## config.mk

```make
export PLATFORM = ihp-sg13g2
export DESIGN_NAME = stream_packetizer
export DESIGN_NICKNAME = d
export VERILOG_FILES = /design/src/rtl/stream_packetizer.sv
export SDC_FILE = /design/constraint.sdc
export NUM_CORES = 1
export LEC_CHECK = 0
export CORE_MARGIN = 24
export CORE_UTILIZATION = 50
export CTS_CLUSTER_DIAMETER = 120
export CTS_CLUSTER_SIZE = 4
export DETAILED_ROUTE_END_ITERATION = 8
export DONT_BUFFER_PORTS = 1
export PLACE_DENSITY_LB_ADDON = 0.08
export SYNTH_ARGS = -nofsm -noshare
export SYNTH_HDL_FRONTEND = slang
export SYNTH_SLANG_ARGS = --single-unit
```

## constraint.sdc

```tcl
create_clock -name ipClk -period 4.6 [get_ports ipClk]
set_clock_uncertainty 0.1 [all_clocks]
set_input_delay 0.23 -clock ipClk [delete_from_list [all_inputs] [get_ports ipClk]]
set_output_delay 0.23 -clock ipClk [all_outputs]
set_load 0.05 [all_outputs]
```

## src/rtl/stream_packetizer.sv

```systemverilog
// stream_packetizer
//   Buffers 16-bit sample words and emits them as fixed-length byte packets
//   towards a UART transmitter. Each word leaves as two bytes: the low byte
//   first, then the high byte. Packet header fields (Source, Destination,
//   Length) ride alongside every byte of the packet.
//
// Ports
//   ipClk        single clock, rising edge
//   ipReset      asynchronous, active-low reset
//   ipData       sample word
//   ipValid      ipData valid this cycle (no backpressure)
//   ipTxReady    downstream accepts the presented byte this cycle
//   opTxStream   byte stream with framing and header fields
//   opFIFO_Size  words currently buffered
//   opOverflow   one-cycle pulse when an input word was dropped

package stream_packetizer_pkg;
  typedef struct packed {
    logic       Valid;
    logic       SoP;
    logic       EoP;
    logic [7:0] Source;
    logic [7:0] Destination;
    logic [7:0] Length;
    logic [7:0] Data;
  } UART_PACKET;
endpackage

module stream_packetizer
  import stream_packetizer_pkg::*;
#(
  parameter logic [7:0]  SOURCE_ADDR  = 8'h10,
  parameter logic [7:0]  DEST_ADDR    = 8'h00,
  parameter int unsigned PACKET_WORDS = 8,
  parameter int unsigned DEPTH        = 32
) (
  input  logic                     ipClk,
  input  logic                     ipReset,
  input  logic [15:0]              ipData,
  input  logic                     ipValid,
  input  logic                     ipTxReady,
  output UART_PACKET               opTxStream,
  output logic [$clog2(DEPTH):0]   opFIFO_Size,
  output logic                     opOverflow
);

  localparam int unsigned AW   = $clog2(DEPTH);
  localparam int unsigned CW   = AW + 1;
  localparam int unsigned PTRW = (AW == 0) ? 1 : AW;

  localparam logic [CW-1:0]   CNT_FULL  = CW'(DEPTH);
  localparam logic [CW-1:0]   CNT_PKT   = CW'(PACKET_WORDS);
  localparam logic [PTRW-1:0] PTR_LAST  = PTRW'(DEPTH - 1);
  localparam logic [6:0]      LAST_WORD = 7'(PACKET_WORDS - 1);
  localparam logic [7:0]      PKT_LEN   = 8'(2 * PACKET_WORDS);

  localparam logic [1:0] ST_IDLE      = 2'd0;
  localparam logic [1:0] ST_SEND_LOW  = 2'd1;
  localparam logic [1:0] ST_SEND_HIGH = 2'd2;

  logic [15:0]     mem [DEPTH];
  logic [PTRW-1:0] wrPtr;
  logic [PTRW-1:0] rdPtr;
  logic [CW-1:0]   count;
  logic [1:0]      state;
  logic [6:0]      wordCnt;

  logic        full;
  logic        pop;
  logic        wrEn;
  logic        drop;
  logic        lastWord;
  logic [15:0] rdWord;

  always_comb begin
    full     = (count == CNT_FULL);
    pop      = (state == ST_SEND_HIGH) && ipTxReady;
    // A pop in the same cycle frees the slot, so a full buffer still accepts.
    wrEn     = ipValid && (!full || pop);
    drop     = ipValid && full && !pop;
    lastWord = (wordCnt == LAST_WORD);
    rdWord   = mem[rdPtr];
  end

  // Storage carries no reset; discarding data on reset is done by the pointers.
  always_ff @(posedge ipClk) begin
    if (wrEn) begin
      mem[wrPtr] <= ipData;
    end
  end

  always_ff @(posedge ipClk or negedge ipReset) begin
    if (!ipReset) begin
      wrPtr      <= '0;
      rdPtr      <= '0;
      count      <= '0;
      opOverflow <= 1'b0;
    end else begin
      opOverflow <= drop;
      if (wrEn) begin
        wrPtr <= (wrPtr == PTR_LAST) ? '0 : wrPtr + 1'b1;
      end
      if (pop) begin
        rdPtr <= (rdPtr == PTR_LAST) ? '0 : rdPtr + 1'b1;
      end
      case ({wrEn, pop})
        2'b10:   count <= count + 1'b1;
        2'b01:   count <= count - 1'b1;
        default: count <= count;
      endcase
    end
  end

  always_ff @(posedge ipClk or negedge ipReset) begin
    if (!ipReset) begin
      state   <= ST_IDLE;
      wordCnt <= '0;
    end else begin
      case (state)
        ST_IDLE: begin
          if (count >= CNT_PKT) begin
            state   <= ST_SEND_LOW;
            wordCnt <= '0;
          end
        end
        ST_SEND_LOW: begin
          if (ipTxReady) begin
            state <= ST_SEND_HIGH;
          end
        end
        ST_SEND_HIGH: begin
          if (ipTxReady) begin
            if (lastWord) begin
              state <= ST_IDLE;
            end else begin
              state   <= ST_SEND_LOW;
              wordCnt <= wordCnt + 1'b1;
            end
          end
        end
        default: state <= ST_IDLE;
      endcase
    end
  end

  // Byte fields decode straight from registered state and the buffer head;
  // the head word cannot change until its high byte is accepted, so the
  // presented byte stays stable while the transmitter stalls.
  always_comb begin
    opTxStream = '0;
    if (state != ST_IDLE) begin
      opTxStream.Valid       = 1'b1;
      opTxStream.SoP         = (state == ST_SEND_LOW) && (wordCnt == '0);
      opTxStream.EoP         = (state == ST_SEND_HIGH) && lastWord;
      opTxStream.Source      = SOURCE_ADDR;
      opTxStream.Destination = DEST_ADDR;
      opTxStream.Length      = PKT_LEN;
      opTxStream.Data        = (state == ST_SEND_HIGH) ? rdWord[15:8] : rdWord[7:0];
    end
  end

  assign opFIFO_Size = count;

endmodule
```

Word-level counts from Yosys, hierarchy flattened. Memory sizes are Yosys's and may differ from the RTL's. Index checks and enable logic that the tools add are counted.

Add/subtract/negate cells: 5. $mul: 0. Div/mod/pow operators: 0. $lt $le $gt $ge: 1. Equality and inequality tests: 12. Shift-type cells: 0. Mux-type cells: 16. Bitwise operators: 0. Reduce and logical (&&, ||, !) cells: 16.

Operators with widths (number): $mux 35 (1); $mux 7 (3); $pmux 7 s2 (1); $pmux 6 s2 (1); $add 5x1->5 const B (2); $eq 5x5->1 const B (2); $mux 5 (2); $mux 8 (1); $ne 2x2->1 const B (4); $add 7x1->7 const B (1); $eq 7x3->1 const B (1); $logic_not 7->1 (1); $add 6x1->6 const B (1); $eq 6x6->1 const B (1); $ge 6x4->1 const B (1); $logic_and 1x1->1 (6); $mux 2 (3); $pmux 2 s3 (1); $reduce_bool 2->1 (3); $sub 6x1->6 const B (1); $eq 2x1->1 const B (2); $eq 2x2->1 const B (2); $reduce_and 4->1 (1); $mux 1 (3); other kinds (4) (5).

Register bits: 26. Bits in latches: 0. RAM bits: 512. ROM bits: 0. Bits of input ports: 20. Output and inout port bits: 42. Word-level logic and storage cells: 57. Memories kept: 1.

Memory list: mem (depth 32, bits a word 16, read ports 1, clocked after Yosys merged registers in 0, write ports 1, line 61) `logic [15:0] mem [DEPTH];`.

Depth between registers and ports, before layout.
Word-level depth: 6. Mapped depth: 11. Depth with buffers taken out: 5.

Worst setup path before layout. OpenSTA, ideal clock, no wires.

Path type: register -> output. From: reg rdPtr[0]. To: out opTxStream[0] (netlist name). Arrival time: 1440 ps. Required time: 4270 ps. Path slack: 2830 ps. Cell stages (with the launch flop): 9. Buffers on the path: 4. Cells stage by stage: dfrbpq_1 > buf_4 > buf_4 > buf_4 > buf_2 > nor2b_1 > a221oi_1 > a221oi_1 > o21ai_1.

RTL lines: start: declaration (line 63) `logic [PTRW-1:0] rdPtr;`; start signal: assignment (line 104) `rdPtr <= (rdPtr == PTR_LAST) ? '0 : rdPtr + 1'b1;`; end: declaration (line 42) `output UART_PACKET opTxStream,`.

==> results_dict.tcl <==
set metrics [dict create \
    grt-ovfl-total 0 \
    cts_buffers 184 \
    dp_slack_ns 1.99 \
    cts.root.buffer_cell "buf_16" \
    status "complete, but fails checks" \
    hold_path.class "input pin to register" \
    cp_top_family "buffers and inverters" \
    netlist_area_um2 47000 \
    final_nets 2507 \
    core_area_um2 92600 \
    vias 15300 \
    crit_slowest_cell "dfrbpq_1" \
    p_clk_share_pct 36.0 \
    crit_type "register to output port" \
    nWellTaps 0 \
    worstPathMaxFanout 8 \
    hold_viol_final 0 \
    path_cells "buf_1 > buf_1 > buf_1 > buf_1 > mux4_1 > a22oi_1 > a21oi_1 > or2_1 > a21o_1" \
    p_int_mw 17.7 \
    seq_power_share_pct 43.8 \
    synthToLayoutAreaGrowth_pct 24.2 \
    slew_headroom_pct 66.7 \
    fp.dieH_um 355 \
    required_ns 4.27 \
    synthDistinctLibCells 36 \
    grt_antenna_before_repair 4 \
    synth_area_per_cell_um2 26.7 \
    cp_data_arrival_time_ns 2.64 \
    yosys_warnings 1 \
    hold_start "ipTxReady" \
    crit_path_end_kind "output port" \
    htree_levels 5 \
    violations "max-fanout violations" \
    crit_start "rdPtr[0]$_DFFE_PN0P_" \
    netSwitchingFraction_pct 21.2 \
    tightest_slew_ns 0.835 \
    clkLatencyLatePin_ns 0.40 \
    min_period_ns 2.97 \
    synth_top_cells_by_area "dfrbpq_1 56%, mux2_1 21%, mux4_1 9.6%, buf_16 2.0%, buf_1 1.9%" \
    synth_largest_area_cell "dfrbpq_1" \
    setup_viol 0 \
    clkTransAtPathRegs_ns 0.02 \
    num_antenna_cells 0 \
    ant_nets 0 \
    yosys_register_bits 538 \
    grt_pass1_vias 16400 \
    seq_area_frac_synth_pct 56.1 \
    via_per_inst 6.13 \
    drv_fanout 1 \
    dr.pass1.iters 7 \
    cts.sinks 538 \
    cts_tree "done" \
    io-pin-count 62 \
    power_frac_comb_pct 20.3 \
    rsz0062_at_grt "false" \
    initial_core_util_pct 50.8 \
    power.switching_mw 4.77 \
    grt_max_degree 33 \
    r2r-start "opFIFO_Size[1]$_DFFE_PN0P_" \
    dp_hpwl_mm 62.1 \
    leakage_nw 2660 \
    fin_ws_ns 1.63 \
    routed_wl_mm 94.2 \
    die-area_um2 126000 \
    numPortBuffers 0 \
    slew_violations 0 \
    drive_gt1_share_pct 8.02 \
    cap_viol_max_count 0 \
    dr.first_iter.drc_count 515 \
    gp_congestion 0.495 \
    wl_per_cell_um 37.8 \
    final.setup.tns_ns 0 \
    groute.usage.overall_pct 9.28 \
    cp-start-kind "register" \
    ir_worst_vdd_mv 5.33 \
    path_buf_inv 4 \
    slowest_delay_ns 0.31 \
    grt_pass1_wl_mm 133 \
    clk_path_buf_depth 4 \
    rows 80 \
    fin_crit_sh_pct 64.5 \
    reg2reg_slack_ns 2.01 \
    cpMostUsedCell "buf_1" \
    post_cts_resized 0 \
    syn_inst 1762 \
    fp.dieW_um 355 \
    drc_errors 0 \
    powerDensity_nw_per_um2 385 \
    synth_top_area_share_pct 56.1 \
    max_freq_ghz 0.337 \
]
==> cell usage in the layout (no fill, tap or decap), types with 5 or more instances in the layout <==
master | Yosys | final
tiehi | 1 | 512
nor4_1 | 9 | 9
nor2_1 | 25 | 25
nand4_1 | 9 | 9
nand2b_1 | 16 | 16
dlygate4sd3_1 | 0 | 22
nand2_1 | 42 | 42
nor2b_1 | 11 | 11
o21ai_1 | 17 | 17
and3_1 | 6 | 6
a21oi_1 | 20 | 20
a21o_1 | 10 | 10
and4_1 | 5 | 5
nand3_1 | 19 | 19
buf_16 | 21 | 191
buf_1 | 124 | 223
mux4_1 | 118 | 118
nor3_1 | 13 | 13
tielo | 1 | 22
or2_1 | 10 | 10
mux2_1 | 542 | 542
dfrbpq_1 | 538 | 538
and2_1 | 11 | 11
xnor2_1 | 14 | 14
a22oi_1 | 55 | 55
inv_1 | 11 | 11
==> power groups by stage <==
stage | combinational, mW | sequential [mW] | clock, mW
finish | 4.55 | 9.84 | 8.09
global route | 4.87 | 9.99 | 8.35
CTS | 4.54 | 9.84 | 8.13
detailed placement | 4.43 | 9.88 | 0
global placement | 4.38 | 9.85 | 0
floorplan | 3.85 | 9.55 | 0
==> layout make-up <==
class / count / area [um2]
clock buffer: 191 / 8660
clock inverter: 1 / 7.26
fill: 4125 / 34200
inverter: 12 / 67.1
multi-input combinational: 971 / 17400
sequential: 538 / 26400
tie: 534 / 3880
timing repair buffer: 246 / 1990
==> Yosys cell counts <==
| cell type | count |
|---|---|
| nand3_1 | 19 |
| xnor2_1 | 14 |
| nor2_1 | 25 |
| inv_2 | 1 |
| a221oi_1 | 3 |
| a21o_1 | 10 |
| a22oi_1 | 55 |
| o21ai_1 | 17 |
| and3_1 | 6 |
| nor4_2 | 4 |
| xor2_1 | 2 |
| or3_1 | 2 |
| nand2_1 | 42 |
| and2_1 | 11 |
| mux4_1 | 118 |
| or4_1 | 2 |
| mux2_1 | 542 |
| buf_1 | 124 |
| nor3_1 | 13 |
| nand3b_1 | 4 |
| tielo | 1 |
| a21oi_1 | 20 |
| buf_4 | 39 |
| nand2b_1 | 16 |
| tiehi | 1 |
| buf_2 | 40 |
| nor2b_1 | 11 |
| buf_16 | 21 |
| or2_1 | 10 |
| dfrbpq_1 | 538 |
| inv_1 | 11 |
| nor3_2 | 2 |
| nand4_1 | 9 |
| buf_8 | 15 |
| nor4_1 | 9 |
| and4_1 | 5 |
==> path summary, 6_finish.rpt <==
kind                       cells past startpoint                          to
max                                            9               opTxStream[5]
min                                            4      wordCnt[6]$_DFFE_PN0P_
max reg2reg                                    8         mem[7][6]$_DFFE_PP_
min reg2reg                                    1        wrPtr[2]$_DFFE_PN0P_
max in group asynchronous                      4  opFIFO_Size[2]$_DFFE_PN0P_
min in group asynchronous                      2        rdPtr[2]$_DFFE_PN0P_
==> state kept, by name, indices dropped and copies added, names as in the netlist <==
signal and flops:
mem 512, wordCnt 7, opFIFO_Size 6, rdPtr 5, wrPtr 5, state 2
opOverflow 1
==> what timing repair did <==
| item | in CTS | in global routing |
|---|---|---|
| hold buffers | 21 | 1 |
| endpoints found under the hold margin | 554 | 1 |
| setup buffers | 0 | 0 |
==> worst reg2reg max path, delay by kind of cell, from the launching register on <==
kind,cells,stage delay (ns)
buffers and inverters,3,0.80
AND/OR/NAND/NOR,4,0.93
flip-flops,1,0.39
multiplexers,1,0.24
==> per-stage QoR <==
| step | area [um2] | total power, mW | instances | util [%] | hold slack (ns) |
|---|---|---|---|---|---|
| 3_3_place_gp | 48700 | 14.2 | 2191 | 52.6 | 0.179 |
| 2_1_floorplan | 50900 | 13.4 | 2294 | - | 0.167 |
| 4_1_cts | 57800 | 22.5 | 2404 | 62.4 | 0.00198 |
| 6_report | 58400 | 22.5 | 2493 | 63.1 | 0.0936 |
| 3_5_place_dp | 48700 | 14.3 | 2191 | 52.6 | 0.190 |
| 5_1_grt | 58400 | 23.2 | 2493 | 63.1 | 0.0450 |
==> routing by layer <==
metal | wire, um | vias up | share of wire (%) | track usage (%)
Metal4 | 1160 | 4 | 1.2 | 0
Metal2 | 47900 | 7224 | 51 | 21.1
Metal5 | 36 | - | 0.038 | 0
Metal3 | 45100 | 158 | 48 | 16.4
Metal1 | - | 7897 | - | -
==> logic make-up after synthesis <==
kind of cell / after synthesis / share of synthesized area, %
AOI/OAI and AO/OA: 105 / 2.35
muxes: 660 / 30.5
other: 2 / 0.0309
buffers and inverters: 251 / 6.81
and+or+nand+nor: 190 / 3.79
DFF: 538 / 56.1
xor gates and xnor gates: 16 / 0.494
Note: power is estimated with default switching activity, not from simulation.
